The PDK used here is IHP SG13G2 with a modified .lib file: the timing, capacitance and power values were changed, while the .lef, .gds and wire RC files are unchanged. All results below are for the modified .lib, and differ from what the original PDK gives.

## src/rtl/tq4_row_sched_pkg.sv

```systemverilog
// Shared tq definitions: datapath widths, multiplier latency, row tag and
// scheduler state encoding used by the 4/8/16/32-point row schedulers.
package tq4_row_sched_pkg;

  localparam int TQ_IN_W     = 19;
  localparam int TQ_MCM_W    = 28;
  localparam int TQ_MCM4_LAT = 2;

  typedef struct packed {
    logic       valid;
    logic [1:0] row;
    logic       last;
  } row_tag_t;

  typedef enum logic [1:0] {
    ST_IDLE  = 2'd0,
    ST_ISSUE = 2'd1,
    ST_DRAIN = 2'd2
  } sched_state_t;

  function automatic row_tag_t make_tag(input logic [1:0] row);
    make_tag.valid = 1'b1;
    make_tag.row   = row;
    make_tag.last  = (row == 2'd3);
  endfunction

endpackage

```

## src/rtl/tq4_row_sched_if.sv

```systemverilog
// Bundle of the row-feeder handshake, multiplier side-band and result bus
// around the 4-point row scheduler.
interface tq4_row_sched_if
  import tq4_row_sched_pkg::*;
#(
  parameter int IN_W  = TQ_IN_W,
  parameter int OUT_W = TQ_MCM_W
) ();

  logic                    i_valid;
  logic                    o_ready;
  logic                    i_inverse;
  logic                    i_abort;
  logic signed [IN_W-1:0]  i_d0, i_d1, i_d2, i_d3;

  logic                    mcm_inverse;
  logic signed [IN_W-1:0]  mcm_i0, mcm_i1, mcm_i2, mcm_i3;
  logic signed [OUT_W-1:0] mcm_m0, mcm_m1, mcm_m2, mcm_m3;

  logic                    o_valid;
  logic [1:0]              o_row;
  logic                    o_last;
  logic                    o_done;
  logic signed [OUT_W-1:0] o_r0, o_r1, o_r2, o_r3;
  logic                    o_busy;

  modport master (
    output i_valid, i_inverse, i_abort, i_d0, i_d1, i_d2, i_d3,
    output mcm_m0, mcm_m1, mcm_m2, mcm_m3,
    input  o_ready, mcm_inverse, mcm_i0, mcm_i1, mcm_i2, mcm_i3,
    input  o_valid, o_row, o_last, o_done, o_r0, o_r1, o_r2, o_r3, o_busy
  );

  modport slave (
    input  i_valid, i_inverse, i_abort, i_d0, i_d1, i_d2, i_d3,
    input  mcm_m0, mcm_m1, mcm_m2, mcm_m3,
    output o_ready, mcm_inverse, mcm_i0, mcm_i1, mcm_i2, mcm_i3,
    output o_valid, o_row, o_last, o_done, o_r0, o_r1, o_r2, o_r3, o_busy
  );

endinterface

```

## src/rtl/tq4_row_sched_tag_pipe.sv

```systemverilog
// Depth-N shift register of row tags that follows rows through a
// fixed-latency multiplier; clr empties every stage on the next edge.
module tq_tag_pipe
  import tq4_row_sched_pkg::*;
#(
  parameter int DEPTH = TQ_MCM4_LAT + 1
) (
  input  logic     clk,
  input  logic     rst,
  input  logic     clr,
  input  row_tag_t tag_in,
  output row_tag_t tag_out
);

  row_tag_t stage_q [DEPTH];
  row_tag_t stage_d [DEPTH];

  always_comb begin
    stage_d[0] = tag_in;
    for (int i = 1; i < DEPTH; i++) begin
      stage_d[i] = stage_q[i-1];
    end
    if (clr) begin
      for (int i = 0; i < DEPTH; i++) begin
        stage_d[i] = '0;
      end
    end
  end

  always_ff @(posedge clk) begin
    if (rst) begin
      stage_q <= '{default: '0};
    end else begin
      stage_q <= stage_d;
    end
  end

  assign tag_out = stage_q[DEPTH-1];

endmodule

```

## src/rtl/tq4_row_sched.sv

```systemverilog
// Feeds one 4x4 block, row by row, into the free-running 4-point constant
// multiplier and re-tags its results with row index, last and done.
module tq4_row_sched
  import tq4_row_sched_pkg::*;
#(
  parameter int IN_W    = TQ_IN_W,
  parameter int OUT_W   = TQ_MCM_W,
  parameter int MCM_LAT = TQ_MCM4_LAT
) (
  input logic           clk,
  input logic           rst,
  tq4_row_sched_if.slave bus
);

  sched_state_t            state_q, state_d;
  logic [1:0]              row_cnt_q, row_cnt_d;
  logic                    inv_q, inv_d;
  logic                    mcm_inv_q, mcm_inv_d;
  logic signed [IN_W-1:0]  mcm_i_q [4];
  logic signed [IN_W-1:0]  mcm_i_d [4];
  logic signed [OUT_W-1:0] res_q [4];
  logic signed [OUT_W-1:0] res_d [4];
  logic [1:0]              o_row_q, o_row_d;
  logic                    o_last_q, o_last_d;
  logic                    o_valid_q, o_valid_d;
  logic                    o_done_q, o_done_d;
  row_tag_t                tag_in, tag_out;
  logic                    accept;

  assign bus.o_ready = (state_q == ST_IDLE || state_q == ST_ISSUE) && !bus.i_abort && !rst;
  assign accept      = bus.i_valid & bus.o_ready;

  // The tag leaving the last stage lines up with the multiplier output of its row.
  tq_tag_pipe #(.DEPTH(MCM_LAT + 1)) u_tag_pipe (
    .clk     (clk),
    .rst     (rst),
    .clr     (bus.i_abort),
    .tag_in  (tag_in),
    .tag_out (tag_out)
  );

  always_comb begin
    state_d   = state_q;
    row_cnt_d = row_cnt_q;
    inv_d     = inv_q;
    mcm_inv_d = mcm_inv_q;
    mcm_i_d   = mcm_i_q;
    res_d     = res_q;
    o_row_d   = o_row_q;
    o_last_d  = o_last_q;
    o_valid_d = tag_out.valid;
    o_done_d  = tag_out.valid & tag_out.last;
    tag_in    = '0;

    case (state_q)
      ST_IDLE: begin
        if (accept) begin
          inv_d     = bus.i_inverse;
          row_cnt_d = 2'd1;
          state_d   = ST_ISSUE;
        end
      end
      ST_ISSUE: begin
        if (accept) begin
          row_cnt_d = row_cnt_q + 2'd1;
          if (row_cnt_q == 2'd3) state_d = ST_DRAIN;
        end
      end
      ST_DRAIN: begin
        if (tag_out.valid && tag_out.last) begin
          state_d   = ST_IDLE;
          row_cnt_d = '0;
        end
      end
      default: begin
        state_d   = ST_IDLE;
        row_cnt_d = '0;
      end
    endcase

    // Row 0 carries the block direction itself; later rows reuse the latched copy.
    if (accept) begin
      mcm_i_d   = '{bus.i_d0, bus.i_d1, bus.i_d2, bus.i_d3};
      mcm_inv_d = (state_q == ST_IDLE) ? bus.i_inverse : inv_q;
      tag_in    = make_tag(row_cnt_q);
    end

    if (tag_out.valid) begin
      res_d    = '{bus.mcm_m0, bus.mcm_m1, bus.mcm_m2, bus.mcm_m3};
      o_row_d  = tag_out.row;
      o_last_d = tag_out.last;
    end

    if (bus.i_abort) begin
      state_d   = ST_IDLE;
      row_cnt_d = '0;
      o_valid_d = 1'b0;
      o_done_d  = 1'b0;
      res_d     = res_q;
      o_row_d   = o_row_q;
      o_last_d  = o_last_q;
    end
  end

  always_ff @(posedge clk) begin
    if (rst) begin
      state_q   <= ST_IDLE;
      row_cnt_q <= '0;
      inv_q     <= 1'b0;
      mcm_inv_q <= 1'b0;
      mcm_i_q   <= '{default: '0};
      res_q     <= '{default: '0};
      o_row_q   <= '0;
      o_last_q  <= 1'b0;
      o_valid_q <= 1'b0;
      o_done_q  <= 1'b0;
    end else begin
      state_q   <= state_d;
      row_cnt_q <= row_cnt_d;
      inv_q     <= inv_d;
      mcm_inv_q <= mcm_inv_d;
      mcm_i_q   <= mcm_i_d;
      res_q     <= res_d;
      o_row_q   <= o_row_d;
      o_last_q  <= o_last_d;
      o_valid_q <= o_valid_d;
      o_done_q  <= o_done_d;
    end
  end

  assign bus.mcm_inverse = mcm_inv_q;
  assign bus.mcm_i0      = mcm_i_q[0];
  assign bus.mcm_i1      = mcm_i_q[1];
  assign bus.mcm_i2      = mcm_i_q[2];
  assign bus.mcm_i3      = mcm_i_q[3];
  assign bus.o_r0        = res_q[0];
  assign bus.o_r1        = res_q[1];
  assign bus.o_r2        = res_q[2];
  assign bus.o_r3        = res_q[3];
  assign bus.o_row       = o_row_q;
  assign bus.o_last      = o_last_q;
  assign bus.o_valid     = o_valid_q;
  assign bus.o_done      = o_done_q;
  assign bus.o_busy      = (state_q != ST_IDLE);

endmodule

```

## src/flat_wrapper.sv

```systemverilog
// flat-port wrapper written by rule: the top's interface ports become plain ports
module tq4_row_sched_flat import tq4_row_sched_pkg::*;
#(
  parameter int IN_W    = TQ_IN_W,
  parameter int OUT_W   = TQ_MCM_W,
  parameter int MCM_LAT = TQ_MCM4_LAT
)
  (clk, rst, bus_i_valid, bus_i_inverse, bus_i_abort, bus_i_d0, bus_i_d1, bus_i_d2, bus_i_d3, bus_mcm_m0, bus_mcm_m1, bus_mcm_m2, bus_mcm_m3, bus_o_ready, bus_mcm_inverse, bus_mcm_i0, bus_mcm_i1, bus_mcm_i2, bus_mcm_i3, bus_o_valid, bus_o_row, bus_o_last, bus_o_done, bus_o_r0, bus_o_r1, bus_o_r2, bus_o_r3, bus_o_busy);
  tq4_row_sched_if #(.IN_W(IN_W), .OUT_W(OUT_W)) bus_i ();
  input logic clk;
  input logic rst;
  input wire logic [$bits(bus_i.i_valid)-1:0] bus_i_valid;
  input wire logic [$bits(bus_i.i_inverse)-1:0] bus_i_inverse;
  input wire logic [$bits(bus_i.i_abort)-1:0] bus_i_abort;
  input wire logic [$bits(bus_i.i_d0)-1:0] bus_i_d0;
  input wire logic [$bits(bus_i.i_d1)-1:0] bus_i_d1;
  input wire logic [$bits(bus_i.i_d2)-1:0] bus_i_d2;
  input wire logic [$bits(bus_i.i_d3)-1:0] bus_i_d3;
  input wire logic [$bits(bus_i.mcm_m0)-1:0] bus_mcm_m0;
  input wire logic [$bits(bus_i.mcm_m1)-1:0] bus_mcm_m1;
  input wire logic [$bits(bus_i.mcm_m2)-1:0] bus_mcm_m2;
  input wire logic [$bits(bus_i.mcm_m3)-1:0] bus_mcm_m3;
  output wire logic [$bits(bus_i.o_ready)-1:0] bus_o_ready;
  output wire logic [$bits(bus_i.mcm_inverse)-1:0] bus_mcm_inverse;
  output wire logic [$bits(bus_i.mcm_i0)-1:0] bus_mcm_i0;
  output wire logic [$bits(bus_i.mcm_i1)-1:0] bus_mcm_i1;
  output wire logic [$bits(bus_i.mcm_i2)-1:0] bus_mcm_i2;
  output wire logic [$bits(bus_i.mcm_i3)-1:0] bus_mcm_i3;
  output wire logic [$bits(bus_i.o_valid)-1:0] bus_o_valid;
  output wire logic [$bits(bus_i.o_row)-1:0] bus_o_row;
  output wire logic [$bits(bus_i.o_last)-1:0] bus_o_last;
  output wire logic [$bits(bus_i.o_done)-1:0] bus_o_done;
  output wire logic [$bits(bus_i.o_r0)-1:0] bus_o_r0;
  output wire logic [$bits(bus_i.o_r1)-1:0] bus_o_r1;
  output wire logic [$bits(bus_i.o_r2)-1:0] bus_o_r2;
  output wire logic [$bits(bus_i.o_r3)-1:0] bus_o_r3;
  output wire logic [$bits(bus_i.o_busy)-1:0] bus_o_busy;
  assign bus_i.i_valid = bus_i_valid;
  assign bus_i.i_inverse = bus_i_inverse;
  assign bus_i.i_abort = bus_i_abort;
  assign bus_i.i_d0 = bus_i_d0;
  assign bus_i.i_d1 = bus_i_d1;
  assign bus_i.i_d2 = bus_i_d2;
  assign bus_i.i_d3 = bus_i_d3;
  assign bus_i.mcm_m0 = bus_mcm_m0;
  assign bus_i.mcm_m1 = bus_mcm_m1;
  assign bus_i.mcm_m2 = bus_mcm_m2;
  assign bus_i.mcm_m3 = bus_mcm_m3;
  assign bus_o_ready = bus_i.o_ready;
  assign bus_mcm_inverse = bus_i.mcm_inverse;
  assign bus_mcm_i0 = bus_i.mcm_i0;
  assign bus_mcm_i1 = bus_i.mcm_i1;
  assign bus_mcm_i2 = bus_i.mcm_i2;
  assign bus_mcm_i3 = bus_i.mcm_i3;
  assign bus_o_valid = bus_i.o_valid;
  assign bus_o_row = bus_i.o_row;
  assign bus_o_last = bus_i.o_last;
  assign bus_o_done = bus_i.o_done;
  assign bus_o_r0 = bus_i.o_r0;
  assign bus_o_r1 = bus_i.o_r1;
  assign bus_o_r2 = bus_i.o_r2;
  assign bus_o_r3 = bus_i.o_r3;
  assign bus_o_busy = bus_i.o_busy;
  tq4_row_sched #(.IN_W(IN_W), .OUT_W(OUT_W), .MCM_LAT(MCM_LAT)) u_core (.clk(clk), .rst(rst), .bus(bus_i));
endmodule
```

## config.mk

```make
export PLATFORM = ihp-sg13g2
export DESIGN_NAME = tq4_row_sched_flat
export DESIGN_NICKNAME = d
export VERILOG_FILES = /design/src/rtl/tq4_row_sched_pkg.sv /design/src/rtl/tq4_row_sched_if.sv /design/src/rtl/tq4_row_sched_tag_pipe.sv /design/src/rtl/tq4_row_sched.sv /design/src/flat_wrapper.sv
export SDC_FILE = /design/constraint.sdc
export NUM_CORES = 1
export LEC_CHECK = 0
export BUFFER_PORTS_ARGS = -buffer_cell sg13g2_buf_4
export CORE_ASPECT_RATIO = 1.5
export CORE_UTILIZATION = 35
export CTS_CLUSTER_DIAMETER = 40
export DETAILED_ROUTE_END_ITERATION = 16
export GPL_ROUTABILITY_DRIVEN = 0
export GPL_TIMING_DRIVEN = 1
export LIB_FILES = /design/modified/sg13g2_stdcell_typ_1p20V_25C.lib
export PLACE_DENSITY = 0.7
export SYNTH_ARGS = -nofsm -noshare
export SYNTH_HDL_FRONTEND = slang
export SYNTH_SLANG_ARGS = --single-unit
```

## constraint.sdc

```tcl
create_clock -name clk -period 1.22 [get_ports clk]
set_clock_uncertainty 0.1 [all_clocks]
set_input_delay 0.122 -clock clk [delete_from_list [all_inputs] [get_ports clk]]
set_output_delay 0.122 -clock clk [all_outputs]
set_load 0.05 [all_outputs]
```

## ihp-sg13g2_excerpts/config.mk

```make
# Excerpt of ihp-sg13g2/config.mk
# A value set with ?= is a default, which the design's own settings replace.
export DONT_USE_CELLS += \
sg13g2_lgcp_1 \
sg13g2_sighold \
sg13g2_slgcp_1 \
sg13g2_dfrbp_2
export IO_PLACER_V ?= Metal2
export IO_PLACER_H ?= Metal3
export MIN_ROUTING_LAYER    ?= Metal2
export MAX_ROUTING_LAYER    ?= Metal5
```

## ihp-sg13g2_excerpts/tech.lef

```lef
# Excerpt of ihp-sg13g2/lef/sg13g2_tech.lef
LAYER Metal2
  TYPE ROUTING ;
  DIRECTION VERTICAL ;
  PITCH 0.48 ;
  WIDTH 0.20 ;
END Metal2
LAYER Metal3
  TYPE ROUTING ;
  DIRECTION HORIZONTAL ;
  PITCH 0.42 ;
  WIDTH 0.20 ;
END Metal3
LAYER Metal4
  TYPE ROUTING ;
  DIRECTION VERTICAL ;
  PITCH 0.48 ;
  WIDTH 0.20 ;
END Metal4
LAYER Metal5
  TYPE ROUTING ;
  DIRECTION HORIZONTAL ;
  PITCH 0.42 ;
  WIDTH 0.20 ;
END Metal5
# Excerpt of ihp-sg13g2/lef/sg13g2_stdcell.lef
SITE CoreSite
  CLASS CORE ;
  SIZE 0.48 BY 3.78 ;
END CoreSite
```

## ihp-sg13g2_excerpts/setRC.tcl

```tcl
# Excerpt of ihp-sg13g2/setRC.tcl
# Resistance in kohm and capacitance in pF, per um of wire. Final timing uses extracted values instead.
set_layer_rc -layer Metal2 -resistance 2.53519E-03 -capacitance 1.69121E-04
set_layer_rc -layer Metal3 -resistance 1.54329E-03 -capacitance 1.82832E-04
set_layer_rc -layer Metal4 -resistance 6.31424E-04 -capacitance 1.66454E-04
set_layer_rc -layer Metal5 -resistance 6.84051E-04 -capacitance 8.57431E-05
set_wire_rc -signal -resistance 2.07259E-03 -capacitance 1.73072E-04
set_wire_rc -clock -resistance 2.48603E-03 -capacitance 1.44812E-04
```

## ihp-sg13g2_excerpts/modified/cells.lib

```liberty
/* modified .lib: these are not the original PDK's values */
/* An excerpt, not the whole library; the values are the modified ones that the flow read. Cells:
   for some kinds of gate, the type with the most total area after synthesis of the first run. It
   also covers part of the worst setup path after synthesis of the first run. Delay tables are given
   for some arcs of that path, cut to the rows and columns near its slews and loads. Where several
   tables fit an arc's edges, the slowest sets its delay; tables that set no delay on this path are
   left out. The other tables are samples, cut to their first index points. Other cells, attributes
   and tables are omitted. */
/* /design/modified/sg13g2_stdcell_typ_1p20V_25C.lib (modified) */
library (sg13g2_stdcell_typ_1p20V_25C) {
  delay_model : table_lookup;
  capacitive_load_unit (1,pf);
  leakage_power_unit : "1pW";
  time_unit : "1ns";
  voltage_unit : "1V";
  input_threshold_pct_fall : 50;
  input_threshold_pct_rise : 50;
  nom_voltage : 1.2;
  output_threshold_pct_fall : 50;
  output_threshold_pct_rise : 50;
  slew_lower_threshold_pct_fall : 20;
  slew_lower_threshold_pct_rise : 20;
  slew_upper_threshold_pct_fall : 80;
  slew_upper_threshold_pct_rise : 80;
  power_lut_template (POWER_7x7ds1) {
    variable_1 : input_transition_time;
    variable_2 : total_output_net_capacitance;
  }
  lu_table_template (TIMING_DELAY_7x7ds1) {
    variable_1 : input_net_transition;
    variable_2 : total_output_net_capacitance;
  }
  power_lut_template (passive_POWER_7x1ds1) {
    variable_1 : input_transition_time;
  }
  cell (sg13g2_a21oi_1) {
    area : 9.072;
    cell_leakage_power : 163.702;
    pin (Y) {
      direction : "output";
      function : "!((A1*A2)+B1)";
      timing () {
        related_pin : "A1";
        timing_sense : negative_unate;
        timing_type : combinational;
        cell_rise (TIMING_DELAY_7x7ds1) {
          index_1 ("0.0186, 0.0966");
          index_2 ("0.001, 0.0234");
          values ( \
            "0.0576995, 0.219805", \
            "0.0893568, 0.259729" \
          );
        }
      }
      internal_power () {
        related_pin : "B1";
        rise_power (POWER_7x7ds1) {
          index_1 ("0.0186, 0.0966");
          index_2 ("0.001, 0.0234");
          values ( \
            "0.00132287, 0.00158681", \
            "0.0012878, 0.00144001" \
          );
        }
      }
    }
    pin (A1) {
      direction : "input";
      capacitance : 0.00343587;
      rise_capacitance : 0.00340395;
      fall_capacitance : 0.00346779;
    }
    pin (A2) {
      direction : "input";
      capacitance : 0.00347642;
      rise_capacitance : 0.00352923;
      fall_capacitance : 0.0034236;
    }
    pin (B1) {
      direction : "input";
      capacitance : 0.00328125;
      rise_capacitance : 0.00336163;
      fall_capacitance : 0.00320088;
    }
  }
  cell (sg13g2_and2_1) {
    area : 9.072;
    cell_leakage_power : 309.623;
    pin (X) {
      direction : "output";
      function : "(A*B)";
      timing () {
        related_pin : "A";
        timing_sense : positive_unate;
        timing_type : combinational;
        cell_rise (TIMING_DELAY_7x7ds1) {
          index_1 ("0.0186, 0.0966");
          index_2 ("0.001, 0.0234");
          values ( \
            "0.079557, 0.162098", \
            "0.118185, 0.201894" \
          );
        }
      }
    }
    pin (A) {
      direction : "input";
      capacitance : 0.0021866;
      rise_capacitance : 0.00218816;
      fall_capacitance : 0.00218504;
    }
    pin (B) {
      direction : "input";
      capacitance : 0.00218106;
      rise_capacitance : 0.00222697;
      fall_capacitance : 0.00213516;
    }
  }
  cell (sg13g2_buf_1) {
    area : 7.2576;
    pin (X) {
      direction : "output";
      function : "A";
      timing () {
        related_pin : "A";
        timing_sense : positive_unate;
        timing_type : combinational;
        cell_fall (TIMING_DELAY_7x7ds1) {
          index_1 ("0.0186, 0.0966");
          index_2 ("0.001, 0.0234");
          values ( \
            "0.0442666, 0.0906284", \
            "0.0718043, 0.119394" \
          );
        }
      }
    }
    pin (A) {
      direction : "input";
      capacitance : 0.00221812;
      rise_capacitance : 0.00224688;
      fall_capacitance : 0.00218937;
    }
  }
  cell (sg13g2_buf_8) {
    area : 23.5872;
    cell_leakage_power : 1357.67;
    pin (X) {
      direction : "output";
      function : "A";
      timing () {
        related_pin : "A";
        timing_sense : positive_unate;
        timing_type : combinational;
        cell_fall (TIMING_DELAY_7x7ds1) {
          index_1 ("0.0186, 0.0966");
          index_2 ("0.001, 0.1872");
          values ( \
            "0.0529543, 0.108011", \
            "0.0841663, 0.140239" \
          );
        }
      }
    }
    pin (A) {
      direction : "input";
      capacitance : 0.00839446;
      rise_capacitance : 0.00853467;
      fall_capacitance : 0.00825427;
    }
  }
  cell (sg13g2_dfrbpq_1) {
    area : 48.9888;
    cell_leakage_power : 1174.19;
    pin (Q) {
      direction : "output";
      function : "IQ";
      timing () {
        related_pin : "CLK";
        timing_sense : non_unate;
        timing_type : rising_edge;
        cell_rise (TIMING_DELAY_7x7ds1) {
          index_1 ("0.0186, 0.0966, 0.174");
          index_2 ("0.001, 0.0234");
          values ( \
            "0.123486, 0.175029", \
            "0.153168, 0.205165", \
            "0.173446, 0.225348" \
          );
        }
      }
    }
    pin (CLK) {
      direction : "input";
      capacitance : 0.0026035;
      rise_capacitance : 0.00279119;
      fall_capacitance : 0.00238453;
      internal_power () {
        rise_power (passive_POWER_7x1ds1) {
          index_1 ("0.0186, 0.0966, 0.174");
          values ( \
            "0.0058548, 0.00565007, 0.00566406" \
          );
        }
      }
    }
    pin (D) {
      direction : "input";
      capacitance : 0.00133444;
      rise_capacitance : 0.00132496;
      fall_capacitance : 0.00134394;
    }
    pin (RESET_B) {
      direction : "input";
      capacitance : 0.00478146;
      rise_capacitance : 0.00479079;
      fall_capacitance : 0.00477368;
    }
    ff (IQ,IQN) {
      clear : "RESET_B'";
      clocked_on : "CLK";
      next_state : "D";
    }
  }
  cell (sg13g2_inv_16) {
    area : 34.4736;
    cell_leakage_power : 2206.53;
    pin (Y) {
      direction : "output";
      function : "!(A)";
      timing () {
        related_pin : "A";
        timing_sense : negative_unate;
        timing_type : combinational;
        cell_rise (TIMING_DELAY_7x7ds1) {
          index_1 ("0.0186, 0.0966");
          index_2 ("0.001, 0.3744");
          values ( \
            "0.0136891, 0.0636468", \
            "0.0240348, 0.0940039" \
          );
        }
      }
    }
    pin (A) {
      direction : "input";
      capacitance : 0.0387511;
      rise_capacitance : 0.0394399;
      fall_capacitance : 0.0380623;
    }
  }
  cell (sg13g2_mux2_1) {
    area : 18.144;
    cell_leakage_power : 492.678;
    pin (X) {
      direction : "output";
      function : "(!S*A0)+(S*A1)";
      timing () {
        related_pin : "A0";
        timing_sense : positive_unate;
        timing_type : combinational;
        cell_rise (TIMING_DELAY_7x7ds1) {
          index_1 ("0.0186, 0.0966");
          index_2 ("0.001, 0.0234, 0.039");
          values ( \
            "0.102647, 0.1944, 0.252074", \
            "0.148788, 0.240974, 0.298773" \
          );
        }
      }
    }
    pin (A0) {
      direction : "input";
      capacitance : 0.00266933;
      rise_capacitance : 0.00271009;
      fall_capacitance : 0.00262856;
    }
    pin (A1) {
      direction : "input";
      capacitance : 0.00276923;
      rise_capacitance : 0.00280982;
      fall_capacitance : 0.00272863;
    }
    pin (S) {
      direction : "input";
      capacitance : 0.0048483;
      rise_capacitance : 0.00489273;
      fall_capacitance : 0.00480387;
    }
  }
  cell (sg13g2_nand2_1) {
    area : 7.2576;
    cell_leakage_power : 107.244;
    pin (Y) {
      direction : "output";
      function : "!(A*B)";
      timing () {
        related_pin : "A";
        timing_sense : negative_unate;
        timing_type : combinational;
        cell_rise (TIMING_DELAY_7x7ds1) {
          index_1 ("0.0186, 0.0966, 0.174");
          index_2 ("0.001, 0.0234, 0.039");
          values ( \
            "0.0254442, 0.0972835, 0.145708", \
            "0.0489503, 0.145055, 0.195206", \
            "0.0606808, 0.182905, 0.239046" \
          );
        }
      }
      internal_power () {
        related_pin : "B";
        rise_power (POWER_7x7ds1) {
          index_1 ("0.0186, 0.0966");
          index_2 ("0.001, 0.0234");
          values ( \
            "0.00117007, 0.00125857", \
            "0.00107857, 0.00117692" \
          );
        }
      }
    }
    pin (A) {
      direction : "input";
      capacitance : 0.00331882;
      rise_capacitance : 0.00336679;
      fall_capacitance : 0.00327085;
    }
    pin (B) {
      direction : "input";
      capacitance : 0.00342484;
      rise_capacitance : 0.00356043;
      fall_capacitance : 0.00328923;
    }
  }
  cell (sg13g2_nor2_1) {
    area : 7.2576;
    pin (Y) {
      direction : "output";
      function : "!(A+B)";
      timing () {
        related_pin : "B";
        timing_sense : negative_unate;
        timing_type : combinational;
        cell_rise (TIMING_DELAY_7x7ds1) {
          index_1 ("0.0186, 0.0966");
          index_2 ("0.039, 0.0648, 0.108");
          values ( \
            "0.237339, 0.373688, 0.602083", \
            "0.269911, 0.406785, 0.635565" \
          );
        }
      }
    }
    pin (A) {
      direction : "input";
      capacitance : 0.00316231;
      rise_capacitance : 0.00313267;
      fall_capacitance : 0.00319195;
    }
    pin (B) {
      direction : "input";
      capacitance : 0.00303582;
      rise_capacitance : 0.00311248;
      fall_capacitance : 0.00295915;
    }
  }
  cell (sg13g2_nor2b_1) {
    area : 9.072;
    cell_leakage_power : 222.741;
    pin (Y) {
      direction : "output";
      function : "!(A+!B_N)";
      timing () {
        related_pin : "A";
        timing_sense : negative_unate;
        timing_type : combinational;
        cell_rise (TIMING_DELAY_7x7ds1) {
          index_1 ("0.0966, 0.174");
          index_2 ("0.001, 0.0234");
          values ( \
            "0.0535938, 0.187091", \
            "0.064967, 0.217858" \
          );
        }
      }
    }
    pin (A) {
      direction : "input";
      capacitance : 0.00304042;
      rise_capacitance : 0.00311728;
      fall_capacitance : 0.00296356;
    }
    pin (B_N) {
      direction : "input";
      capacitance : 0.00235657;
      rise_capacitance : 0.00238798;
      fall_capacitance : 0.00232517;
    }
  }
  cell (sg13g2_o21ai_1) {
    area : 9.072;
    cell_leakage_power : 159.566;
    pin (Y) {
      direction : "output";
      function : "!((A1+A2)*B1)";
      timing () {
        related_pin : "B1";
        timing_sense : negative_unate;
        timing_type : combinational;
        when : "(!A1 * A2)";
        cell_fall (TIMING_DELAY_7x7ds1) {
          index_1 ("0.3294, 0.6408");
          index_2 ("0.001, 0.0234, 0.039");
          values ( \
            "0.100187, 0.328425, 0.43528", \
            "0.124047, 0.426767, 0.562624" \
          );
        }
      }
    }
    pin (A1) {
      direction : "input";
      capacitance : 0.00357384;
      rise_capacitance : 0.00367203;
      fall_capacitance : 0.00347566;
    }
    pin (A2) {
      direction : "input";
      capacitance : 0.00354104;
      rise_capacitance : 0.00373919;
      fall_capacitance : 0.00334288;
    }
    pin (B1) {
      direction : "input";
      capacitance : 0.00340221;
      rise_capacitance : 0.0034976;
      fall_capacitance : 0.00330682;
    }
  }
  cell (sg13g2_or2_1) {
    area : 9.072;
    cell_leakage_power : 193.024;
    pin (X) {
      direction : "output";
      function : "(A+B)";
      timing () {
        related_pin : "B";
        timing_sense : positive_unate;
        timing_type : combinational;
        cell_fall (TIMING_DELAY_7x7ds1) {
          index_1 ("0.0186, 0.0966, 0.174");
          index_2 ("0.001, 0.0234, 0.039");
          values ( \
            "0.0851561, 0.149287, 0.184784", \
            "0.116797, 0.181785, 0.217604", \
            "0.139239, 0.205726, 0.241776" \
          );
        }
      }
    }
    pin (A) {
      direction : "input";
      capacitance : 0.00214781;
      rise_capacitance : 0.00213959;
      fall_capacitance : 0.00215603;
    }
    pin (B) {
      direction : "input";
      capacitance : 0.00199849;
      rise_capacitance : 0.0020436;
      fall_capacitance : 0.00195338;
    }
  }
  cell (sg13g2_tiehi) {
    area : 7.2576;
    cell_leakage_power : 74.9053;
    pin (L_HI) {
      direction : "output";
      function : "1";
    }
  }
}
```

(results with the modified .lib)
After elaboration in Yosys (flattened, before gate mapping)
Index checks and enable logic that the tools add are counted.

word-level totals
  output and inout port bits = 196
  input bits = 193
  register bits = 211
  logic and storage cells = 60

operators by class
  reduce and logical (&&, ||, !) cells = 14
  equality and inequality tests = 7
  bitwise operators = 4
  add/subtract/negate cells = 1
  multiplexer cells = 9

operators by type and width
  kind                   count
  $pmux W2 S3            2
  $mux W2                5
  $ne A2 B1 Y1 const B   3
  $eq A2 B2 Y1 const B   2
  $mux W4                1
  $reduce_and A2 Y1      2
  $reduce_and A4 Y1      1
  $logic_and A1 B1 Y1    3
  $reduce_and A3 Y1      1
  $reduce_or A3 Y1       1
  $add A2 B1 Y2 const B  1
  $and A1 B1 Y1          2
  $eq A2 B1 Y1 const B   1
  $logic_not A1 Y1       2
  $logic_not A2 Y1       1
  $ne A2 B2 Y1 const B   1
  $not A1 Y1             2
  $reduce_bool A2 Y1     1
  $reduce_or A2 Y1       1
  $logic_or A1 B1 Y1     1
  $mux W1                1

Logic depth before layout (Yosys ltp)
Gate-level depths: netlist of the first run.

  depth after elaboration = 7
  gate-level depth with buffers = 8
  gate-level depth less buffers = 5

Hierarchy
From an unflattened synthesis of the first run, not the netlist that was laid out.

second synthesis, totals
  cells, all modules = 915
  area total of the unflattened synthesis = 16189.9 um^2

by module, submodules not included
  module         seq. area each (um^2)  cells an instance  times used  area an instance (um^2)
  tq4_row_sched  9748.8                 884                1           15422.4
  tq_tag_pipe    587.9                  31                 1           767.5

Worst setup path after synthesis of the first run
OpenSTA, ideal clock, no wires.

  kind = input to register
  start = in rst
  end = reg u_core.state_q[0]
  buffers on the path = 2
  setup time = 98 ps
  arrival = 842 ps
  stages on the path = 6
  required time = 1022 ps
  path slack = 180 ps
  cell sequence = buf_8 -> or2_1 -> buf_1 -> nor2_1 -> o21ai_1 -> nor2b_1

between the ends
  longest elaborated chain between the ends = 5
  elaborated cells between the ends (all ways) = 7
  those cells by class = eq/ne (2); bitwise (1); reduce/logical (4)

ends and longest elaborated chain
  element                               RTL line              source
  start: declaration                    flat_wrapper.sv:11    input logic rst;
  $logic_not A1 Y1 *                    tq4_row_sched.sv:30   assign bus.o_ready = (state_q == ST_IDLE || state_q == ST_ISSUE) && !bus.i_abort && !rst;
  $logic_and A1 B1 Y1 *                 tq4_row_sched.sv:30
  net bus_o_ready                       flat_wrapper.sv:23    output wire logic [$bits(bus_i.o_ready)-1:0] bus_o_ready;
  $and A1 B1 Y1 *                       tq4_row_sched.sv:31   assign accept = bus.i_valid & bus.o_ready;
  $ne A2 B1 Y1 (no source line)         --
  $reduce_and A4 Y1 (no source line) *  --
  end signal: assignment                tq4_row_sched.sv:118  state_q <= state_d;
  end: declaration                      tq4_row_sched.sv:15   sched_state_t state_q, state_d;

Mark *: on every way through the listed nets, which the timed path passes. The rest lies on a longest branch.
A chain may end at the register's enable or synchronous reset.

Worst setup path after layout of the first run
  start = in bus_i_valid
  end = reg u_core.mcm_i_q, in the netlist u_core.bus.mcm_i1[3]

between the ends
  longest elaborated chain between the ends = 1

ends and longest elaborated chain
  element                 RTL line              source
  start: declaration      flat_wrapper.sv:12    input wire logic [$bits(bus_i.i_valid)-1:0] bus_i_valid;
  $and A1 B1 Y1           tq4_row_sched.sv:31
  end signal: assignment  tq4_row_sched.sv:122  mcm_i_q <= mcm_i_d;
  end: declaration        tq4_row_sched.sv:19   logic signed [IN_W-1:0] mcm_i_q [4];

No other way between the ends.

Cells and area after synthesis of the first run, for the excerpt's cell types
cells by type
  cell                           count  area of all instances (um^2)
  dfrbpq_1                       211    10336.6
  nand2_1                        383    2779.7
  a21oi_1                        196    1778.1
  buf_8                          12     283.0
  buf_1                          37     268.5
  and2_1                         12     108.9
  nor2b_1                        5      45.4
  nor2_1                         6      43.5
  mux2_1                         2      36.3
  inv_16                         1      34.5
  o21ai_1                        3      27.2
  or2_1                          2      18.1
  tiehi                          1      7.3
  types not in the excerpt (10)  31     308.4
  total                          902    16075.5

Cell delays on the worst setup path before layout of the first run
OpenSTA, ideal clock, no wires.

launch
  kind = input to register
  input arrival = 0.1220 ns

arc by arc
  cell     timing arc  edge in and out  input slew (ns)  output load (pF)  cell delay (ns)  arrival at the output (ns)
  buf_8    A -> X      fall -> fall     0.0000           0.0196            0.0510           0.1730
  or2_1    B -> X      fall -> fall     0.0188           0.0022            0.0886           0.2616
  buf_1    A -> X      fall -> fall     0.0254           0.0126            0.0706           0.3322
  nor2_1   B -> Y      fall -> rise     0.0405           0.0535            0.3232           0.6554
  o21ai_1  B1 -> Y     rise -> fall     0.4130           0.0030            0.1284           0.7838
  nor2b_1  A -> Y      fall -> rise     0.1126           0.0013            0.0579           0.8417

end of the path
  arrival = 0.8417 ns
  required time = 1.0221 ns
  path slack = 0.1804 ns

(results with the modified .lib)
==> results.yml, run 1 <==
critical_path:
  slowest_stage: "dlygate4sd3_1"
  critPathLaunchType: "input port"
  critPathArrivalTime_ns: 1.22
  crit_family: "buffers and inverters"
  cp_common_cell: "buf_4"
  cp_data_required_time_ns: 1.25
  crit_path_end_kind: "flip-flop"
  path_max_fanout: 8
  path_cells: "dlygate4sd3_1 -> buf_4 -> nor2b_1 -> nand2_2 -> buf_4 -> inv_16 -> buf_1 -> nand2_1 -> a21oi_1"
  cp_slowest_stage_delay_ns: 0.30
  critPathBufInv: 5
  critical_path_class: "in -> reg"
die:
  tap_cells: 0
  die_y_um: 297.5
  die_w_um: 210.0
  die-area_um2: 62470
  pin_count: 389
  start_util: 0.3528
  fp-row-count: 69
  core_area_um2: 45570
worst_hold_path:
  hp-class: "in -> reg"
yosys:
  synth_top_area_share: 0.6430
  ys_seq_area_frac: 0.6430
  synth_common_cells: "nand2_1, dfrbpq_1, a21oi_1"
  syn_area_per_cell_um2: 17.82
  synthFlopType: "dfrbpq_1"
  synth_largest_area_cell: "dfrbpq_1"
  yosysUniqueCellTypes: 23
  syn_inst: 902
  yosys.cell_count.top_type: "nand2_1"
  synth_warnings: 1
  synthesis.area_um2: 16080
  synth.area.top_cells: "dfrbpq_1, nand2_1, a21oi_1"
  ys_ff_latch: 211
sta:
  worst_pin_slew_ns: 0.2729
  fin_crit_ns: 1.182
  fmax_mhz: 845.8
  holdWs_ns: 0.04271
  slew_violations: 0
  setup-violations-final: 0
  setup_tns_ns: 0
  setup_slack_ns: 0.03773
  period_share: 0.9691
  final-hold-violation-count: 0
  max_slew_margin: 0.8912
  drv_fanout: 0
  rsz0062_at_grt: "no"
layout:
  area_growth_pct: 80.68
  instances_no_fill: 1804
  num_antenna_cells: 0
  drive_gt1_frac: 0.2783
  final_util: 0.6374
  nNetsFinal: 1973
  final_area_um2: 29040
  fill_cells: 2084
global_route:
  grt_pass1_wl_mm: 72.37
  grt_usage: 0.1022
  grt_pass1_vias: 9320
  grt_max_degree: 9
  overflow: 0
  grt_antenna_before_repair: 0
routing:
  drt_iter0_drc: 616
  wl_metal4_mm: 1.832
  wl_metal3_mm: 19.19
  dr.pass1.iters: 5
  metal2_length_mm: 27.53
  totalWireLength_mm: 48.55
  wl_per_cell_um: 26.91
  drcViolationCount: 0
  ant_nets: 0
  vias: 9093
  via_per_inst: 5.040
outcome:
  outcome: "complete, no violations"
place:
  placed_area_um2: 23490
  place_inst: 1543
  pre_cts_slack_ns: 0.05136
  io_buffers: 388
  hpwlAfterDp_mm: 34.72
power:
  p_leak_nw: 2047
  power_mw: 14.18
  ir_worst_vdd_mv: 9.275
  cellPowerDensity_nw_per_um2: 488.4
clock_tree:
  clock_latency_ns: 0.24
  path_clk_slew_ns: 0.02
  cts_num_sinks: 211
  clock-root-buffer: "buf_8"
  htree_levels: 3
  cts_tree: "done"
  cts_max_path_buffers: 3
  cts_buffers: 44
run:
  cap_violations: 0
routing by layer:
| layer | track usage | share of wire | vias to the layer above |
|---|---|---|---|
| Metal4 | 0.007067 | 0.038 | 0 |
| Metal2 | 0.2780 | 0.57 | 4179 |
| Metal1 | - | - | 4663 |
| Metal5 | 0 | 0 | - |
| Metal3 | 0.1401 | 0.40 | 251 |
worst paths after layout:
kind	slack, ns	cells after the start	to	startpoint
hold / removal	0.04	3	u_core.row_cnt_q[1]$_SDFFE_PP0P_	bus_i_abort
hold reg to reg	0.12	1	u_core.u_tag_pipe.stage_q[5]$_SDFF_PP0_	u_core.u_tag_pipe.stage_q[9]$_SDFF_PP0_
setup reg to reg	0.10	6	u_core.bus.o_r1[25]$_SDFFE_PP0P_	u_core.u_tag_pipe.tag_out[3]$_SDFF_PP0_
setup / recovery	0.04	9	u_core.bus.mcm_i1[3]$_SDFFE_PP0P_	bus_i_valid
logic make-up after synthesis:
logic type	synth area share
other	0.0004515
and+or+nand+nor	0.1915
muxes	0.002257
buffers and inverters	0.04898
AOI/OAI and AO/OA	0.1138
DFF	0.6430
sequential cells by signal (all words and copies together) (netlist names), 2 cells and up:
register / cells
u_core.bus.mcm_i1: 19
u_core.row_cnt_q: 2
u_core.u_tag_pipe.stage_q: 8
u_core.bus.o_r0: 28
u_core.bus.o_r3: 28
u_core.bus.o_r2: 28
u_core.state_q: 2
u_core.u_tag_pipe.tag_out: 4
u_core.bus.o_row: 2
u_core.bus.mcm_i3: 19
u_core.bus.mcm_i0: 19
u_core.bus.mcm_i2: 19
u_core.bus.o_r1: 28
layout by cell type (no fill, tap or decap), drive strengths merged:
cell type and count:
a21o 1, a21oi 196, a22oi 1, and2 12, buf 566, dfrbpq 211
dlygate4sd3 190, inv 7, mux2 2, nand2 384, nand2b 2, nand3b 1
nand4 2, nor2 7, nor2b 5, nor3 1, o21ai 3, or2 2
tiehi 211
repair_timing:
item | in CTS | in global routing
endpoints found under the hold margin | 190 | 0
endpoints found under the setup margin | 0 | 61
setup buffers | 0 | 1
resized for setup | 0 | 2
hold buffers | 190 | 0
report_power, final:
group / internal, mW / total, mW / switching (mW)
clock: 5.37 / 7.86 / 2.49
combinational: 0.664 / 1.25 / 0.585
sequential: 5.04 / 5.08 / 0.0382
total: 11.1 / 14.2 / 3.11
tightest hold or removal path: cells and delay by family:
kind	cells	cell delay, ns
simple gates	2	0.17
buf+inv	1	0.07
cell type report:
type                    instances  area (um2)  area share
inverters                       1       34.47    0.001187
clock buffers                  64        2373     0.08171
multi-input cells             619        4944      0.1702
flip-flops and latches        211       10340      0.3559
clock inverters                 6       58.06    0.001999
tie cells                     211        1531     0.05272
repair buffers                692        9767      0.3363
(Power assumes the default switching activity.)
==> inputs of run 2 (changes only) <==
--- a/config.mk
+++ b/config.mk
@@ -5,6 +5,7 @@
 export SDC_FILE = /design/constraint.sdc
 export NUM_CORES = 1
 export LEC_CHECK = 0
+export ABC_AREA = 1
 export BUFFER_PORTS_ARGS = -buffer_cell sg13g2_buf_4
 export CORE_ASPECT_RATIO = 1.5
 export CORE_UTILIZATION = 35
(results with the modified .lib)
==> run 2 against run 1 <==
  * Combinational power rose by 14%
  * Sequential cell count did not move
  * Final cell count rose by 0.22%
  * Register-to-register slack got worse by 0.03 ns
  * Wire length rose by 0.80%
  * Via count did not move
  * Global-route usage rose by 0.074 points
  * Clock-buffer cell count fell by 4
  * Cell area fell by 0.57%
  * Largest cell class unchanged
  * Highest routed layer unchanged
  * Setup slack improved by 0.035 ns
==> results.yml, run 2 <==
sta:
  final-hold-violation-count: 0
  setup-violations-final: 0
  holdWs_ns: 0.03883
  slew_violations: 0
  rsz0062_at_grt: "no"
  max_slew_margin: 0.9279
  period_share: 0.9407
  fmax_mhz: 871.3
  drv_fanout: 0
  fin_crit_ns: 1.148
  worst_pin_slew_ns: 0.1809
  setup_tns_ns: 0
global_route:
  grt-busiest-layer: "Metal2"
  grt_antenna_before_repair: 0
  grt_util_metal3: 0.1484
  grt_max_degree: 9
  overflow: 0
  metal4_usage: 0.002752
  grt_pass1_wl_mm: 73.31
  grtUsagemetal2: 0.2748
  grt_pass1_vias: 9483
  grt_usage: 0.1029
die:
  fp-row-count: 68
  die_y_um: 297.2
  tap_cells: 0
  die_w_um: 209.8
  start_util: 0.3580
  die-area_um2: 62330
  core_area_um2: 44790
  pin_count: 389
yosys:
  synth_top_area_share: 0.6446
  synth_largest_area_cell: "dfrbpq_1"
  synthesis.area_um2: 16040
  yosysUniqueCellTypes: 18
  synth.area.top_cells: "dfrbpq_1, nor2_1, nor3_1"
  syn_inst: 910
  syn_area_per_cell_um2: 17.62
  synth_common_cells: "nor2_1, dfrbpq_1, nor3_1"
  synthFlopType: "dfrbpq_1"
  ys_ff_latch: 211
  synth_warnings: 1
  ys_seq_area_frac: 0.6446
  yosys.cell_count.top_type: "nor2_1"
critical_path:
  slowest_stage: "dlygate4sd3_1"
  path_cells: "nor3_2 -> buf_8 -> inv_4 -> buf_2 -> buf_4 -> nor2_1 -> nor3_1 -> dlygate4sd3_1"
  critical_path_class: "reg -> reg"
  cp_slowest_stage_delay_ns: 0.31
  critPathBufInv: 5
  cp.depth: 8
  cp_data_required_time_ns: 1.27
  path_max_fanout: 8
  crit_path_end_kind: "flip-flop"
  critPathArrivalTime_ns: 1.20
  reg2reg_depth: 8
  critPathLaunchType: "flip-flop"
  crit_family: "buffers and inverters"
power:
  power.share.clock: 0.531
  p_leak_nw: 2004
  seq_power_share: 0.367
  power_mw: 13.97
  p_sw_frac: 0.2254
  p_int_mw: 10.82
  cellPowerDensity_nw_per_um2: 483.9
  ir_worst_vdd_mv: 6.613
  p_comb_frac: 0.102
  power_switching_mw: 3.150
layout:
  final_cell_mix: "nor2_1, buf_4, dfrbpq_1, tiehi, dlygate4sd3_1"
  nNetsFinal: 1975
  drive_gt1_frac: 0.2749
  final_area_um2: 28880
  instances_no_fill: 1808
  num_antenna_cells: 0
  area_growth_pct: 80.10
clock_tree:
  path_clk_slew_ns: 0.02
  clock-root-buffer: "buf_8"
  cts_num_sinks: 211
  htree_levels: 3
  cts_buffers: 42
  clock_latency_ns: 0.24
  cts_max_path_buffers: 3
  cts_tree: "done"
routing:
  via_per_inst: 5.029
  vias: 9093
  wl_per_cell_um: 27.07
  drt_iter0_drc: 506
  wl_metal3_mm: 20.37
  wl_metal4_mm: 1.511
  drcViolationCount: 0
  dr.pass1.iters: 6
  metal2_length_mm: 27.06
  ant_nets: 0
  totalWireLength_mm: 48.94
place:
  place_inst: 1545
  placed_area_um2: 23410
  io_buffers: 388
  hpwlAfterDp_mm: 34.14
run:
  cap_violations: 0
worst_hold_path:
  hp-class: "in -> reg"
  whs_path_depth: 3
outcome:
  outcome: "complete, no violations"
[run 2: cell types whose count changed after synthesis, sizes merged, moves of 2 or more]
cell and delta:
inv +11, a21oi -192, o21ai -3, nand2 -380
nand4 -2, mux2 -2, nor3 +195, nor2 +388
or2 -2, buf -5, and2 -12, nor2b +16
[run 2: per-stage QoR]
| step | setup WS, ns | util |
|---|---|---|
| CTS | 0.01403 | 0.6442 |
| floorplan | 0.3567 | - |
| detailed placement | -0.03611 | 0.5226 |
| global route | 0.004985 | 0.6448 |
| finish | 0.07234 | 0.6448 |
| global placement | 0.1337 | 0.5223 |
[run 2: cells by family (layout without fill, tap and decap cells)]
group                  count (synthesis)  after routing  share of synthesized area
and+or+nand+nor                      617            617                     0.3096
other                                  1            211                  0.0004526
buffers and inverters                 77            765                    0.04311
DFF                                  211            211                     0.6446
AOI/OAI and AO/OA                      4              4                   0.002263
[run 2: worst paths after layout]
path         slack (ns)                                 endpoint                                     from
max                0.07       u_core.bus.mcm_i3[14]$_SDFFE_PP0P_           u_core.state_q[1]$_SDFFE_PP0P_
min                0.04         u_core.bus.o_r3[25]$_SDFFE_PP0P_                                      rst
max reg2reg        0.07       u_core.bus.mcm_i3[14]$_SDFFE_PP0P_           u_core.state_q[1]$_SDFFE_PP0P_
min reg2reg        0.11  u_core.u_tag_pipe.stage_q[5]$_SDFF_PP0_  u_core.u_tag_pipe.stage_q[9]$_SDFF_PP0_
[run 2: what timing repair did]
| item | in CTS | in global routing |
|---|---|---|
| setup buffers | 0 | 1 |
| setup endpoints to repair | 0 | 10 |
| hold buffers | 192 | 0 |
| endpoints found under the hold margin | 190 | 0 |
| resized for setup | 0 | 2 |
[run 2: worst reg2reg max path: stages (launching register included)]
cell and delay, ns:
dfrbpq_1 0.16, nor3_2 0.09, buf_8 0.09, inv_4 0.03, buf_2 0.09, buf_4 0.09
nor2_1 0.05, nor3_1 0.03, dlygate4sd3_1 0.31
[run 2: power groups by stage]
stage               logic, mW  clock network, mW  registers [mW]
floorplan               0.252                  0            5.36
global placement         1.01                  0            5.16
CTS                      1.38               7.49            5.13
global route             1.52               7.80            5.14
finish                   1.43               7.42            5.13
detailed placement       1.02                  0            5.16
[run 2: final cells by class]
| class | count | area (um2) |
|---|---|---|
| Inverter | 12 | 74.39 |
| Sequential cell | 211 | 10340 |
| Multi-Input combinational cell | 621 | 5000 |
| Clock buffer | 60 | 2221 |
| Clock inverter | 10 | 90.72 |
| Fill cell | 2030 | 15910 |
| Tie cell | 211 | 1531 |
| Timing Repair Buffer | 683 | 9625 |
[run 2: metal layers]
metal,up-vias,part of all wire
Metal2,4219,0.55
Metal1,4658,-
Metal5,-,0
Metal4,0,0.031
Metal3,216,0.42
==> inputs of run 3 (changes only) <==
--- a/config.mk
+++ b/config.mk
@@ -17,4 +17,5 @@
 export PLACE_DENSITY = 0.7
 export SYNTH_ARGS = -nofsm -noshare
 export SYNTH_HDL_FRONTEND = slang
+export SYNTH_HIERARCHICAL = 1
 export SYNTH_SLANG_ARGS = --single-unit
(results with the modified .lib)
==> run 3 against run 2 <==
  * Sequential power is essentially flat
  * Setup slack worse by 0.0058 ns
  * Hold slack got worse by 0.0059 ns
  * Final cell count is 1.8% higher
  * Sequential share of layout area down 0.49 points
  * Sequential cell count unchanged
==> results.yml, run 3 <==
critical_path:
  critPathArrivalTime_ns: 1.21
  critPathLaunchType: "flip-flop"
  path_max_fanout: 8
  crit_path_end_kind: "flip-flop"
  critical_path_class: "reg -> reg"
  cp_data_required_time_ns: 1.27
sta:
  fin_crit_ns: 1.153
  rsz0062_at_grt: "yes"
  holdWs_ns: 0.03297
  setup-violations-final: 0
  final-hold-violation-count: 0
  max_slew_margin: 0.9222
  drv_fanout: 0
  worst_pin_slew_ns: 0.1952
  period_share: 0.9454
  fmax_mhz: 867.0
  slew_violations: 0
die:
  die_y_um: 299.8
  fp-row-count: 69
  die-area_um2: 63430
  die_w_um: 211.6
  start_util: 0.3562
  tap_cells: 0
  core_area_um2: 45950
  pin_count: 389
power:
  power.share.clock: 0.543
  power_mw: 14.29
  p_leak_nw: 2068
  cellPowerDensity_nw_per_um2: 487.8
  power_switching_mw: 3.214
  seq_power_share: 0.358
  p_comb_frac: 0.099
  ir_worst_vdd_mv: 4.622
  p_sw_frac: 0.2250
  p_int_mw: 11.07
yosys:
  synth_common_cells: "nor2_1, dfrbpq_1, nor3_1"
  ys_seq_area_frac: 0.6316
  synth.area.top_cells: "dfrbpq_1, nor2_1, nor3_1"
  yosysUniqueCellTypes: 19
  synthesis.area_um2: 16370
  yosys.cell_count.top_type: "nor2_1"
  synth_largest_area_cell: "dfrbpq_1"
  synth_warnings: 5
  synthFlopType: "dfrbpq_1"
  synth_top_area_share: 0.6316
  ys_ff_latch: 211
  syn_area_per_cell_um2: 17.52
  syn_inst: 934
layout:
  num_antenna_cells: 0
  mostFrequentLayoutCell: "nor2_1"
  area_growth_pct: 78.96
  fill_cells: 2121
  nNetsFinal: 2009
  instances_no_fill: 1840
  drive_gt1_frac: 0.2788
  final_cell_mix: "nor2_1, buf_4, tiehi"
routing:
  via_per_inst: 5.158
  vias: 9491
  drt_iter0_drc: 613
  totalWireLength_mm: 51.33
  ant_nets: 0
  wl_per_cell_um: 27.90
  dr.pass1.iters: 4
  drcViolationCount: 0
global_route:
  grt_usage: 0.1060
  grt_antenna_before_repair: 0
  grt_pass1_wl_mm: 75.77
  overflow: 0
  grt_pass1_vias: 9667
  grt_max_degree: 9
clock_tree:
  cts_buffers: 44
  htree_levels: 3
  cts_num_sinks: 211
  clock-root-buffer: "buf_8"
  cts_max_path_buffers: 3
  cts_tree: "done"
  path_clk_slew_ns: 0.02
  clock_latency_ns: 0.25
outcome:
  outcome: "complete, no violations"
place:
  place_inst: 1575
  hpwlAfterDp_mm: 34.99
  io_buffers: 388
run:
  cap_violations: 0
worst_hold_path:
  hp-class: "in -> reg"
-- run 3: changes by cell type in the layout (fill, tap and decap cells not counted), sizes merged, moves of 2 or more --
cell   change
nor2b      -9
buf       +18
nand2      -3
nor3      +12
a21oi      -2
inv       +10
nor2       +4
-- run 3: cell families (layout without fill, tap and decap cells) --
logic type             count (synthesis)  count (layout)  synth area share
other                                  2             211         0.0008869
buffers and inverters                 97             794           0.05809
AO/OA/AOI/OAI                          2               2          0.001109
flip-flops                           211             211            0.6316
AND/OR/NAND/NOR                      622             622            0.3083
-- run 3: final timing paths --
path / cells after the start / startpoint / slack, ns / endpoint
setup reg to reg: 7 / u_core/state_q[1]$_SDFFE_PP0P_ / 0.07 / u_core/bus.mcm_inverse$_SDFFE_PP0P_
setup / recovery: 7 / u_core/state_q[1]$_SDFFE_PP0P_ / 0.07 / u_core/bus.mcm_inverse$_SDFFE_PP0P_
hold / removal: 3 / rst / 0.03 / u_core/bus.o_r0[4]$_SDFFE_PP0P_
hold reg to reg: 2 / u_core/u_tag_pipe/stage_q[9]$_SDFF_PP0_ / 0.10 / u_core/u_tag_pipe/stage_q[5]$_SDFF_PP0_
-- run 3: final cells by class --
class | instances | area [um2] | share of cell area
sequential | 211 | 10340 | 0.3530
timing repair buffer | 699 | 9814 | 0.3351
multi-input combinational | 624 | 5064 | 0.1729
clock buffer | 63 | 2342 | 0.07998
tie | 211 | 1531 | 0.05229
inverter | 25 | 143.3 | 0.004894
clock inverter | 7 | 54.43 | 0.001859
-- run 3: timing repair --
item,in CTS,in global routing
hold buffers,193,0
setup endpoints to repair,0,30
endpoints found under the hold margin,195,0
gates resized for setup,0,2
setup buffers,0,2
-- run 3: metal layers --
layer	wire, um	share of wire	GRT usage
Metal5	30	0.00058	0
Metal4	1947	0.038	0.005497
Metal3	21130	0.41	0.1504
Metal2	28220	0.55	0.2832
-- run 3: through the flow --
stage	worst slack [ns]	utilization	instance area [um2]	setup TNS [ns]
2_1_floorplan	0.3179	-	17880	0
3_3_place_gp	0.1409	0.5159	23710	0
3_5_place_dp	-0.01647	0.5163	23720	-0.06362
4_1_cts	0.03325	0.6370	29270	0
5_1_grt	-0.01069	0.6374	29290	-0.01069
6_report	0.06657	0.6374	29290	0
-- run 3: worst max-delay path, cell delays in order, from the launching register on --
cell and delay (ns):
dfrbpq_2 0.17, nor3_2 0.10, buf_1 0.10, inv_2 0.07
buf_4 0.10, nor3_2 0.07, nor3_1 0.05, dlygate4sd3_1 0.31
-- run 3: power by group through the flow --
stage	sequential (mW)	clock [mW]	combinational, mW
2_1_floorplan	5.34	0	0.262
3_3_place_gp	5.14	0	0.980
3_5_place_dp	5.15	0	0.991
4_1_cts	5.11	7.80	1.36
5_1_grt	5.13	8.10	1.50
6_report	5.12	7.76	1.41
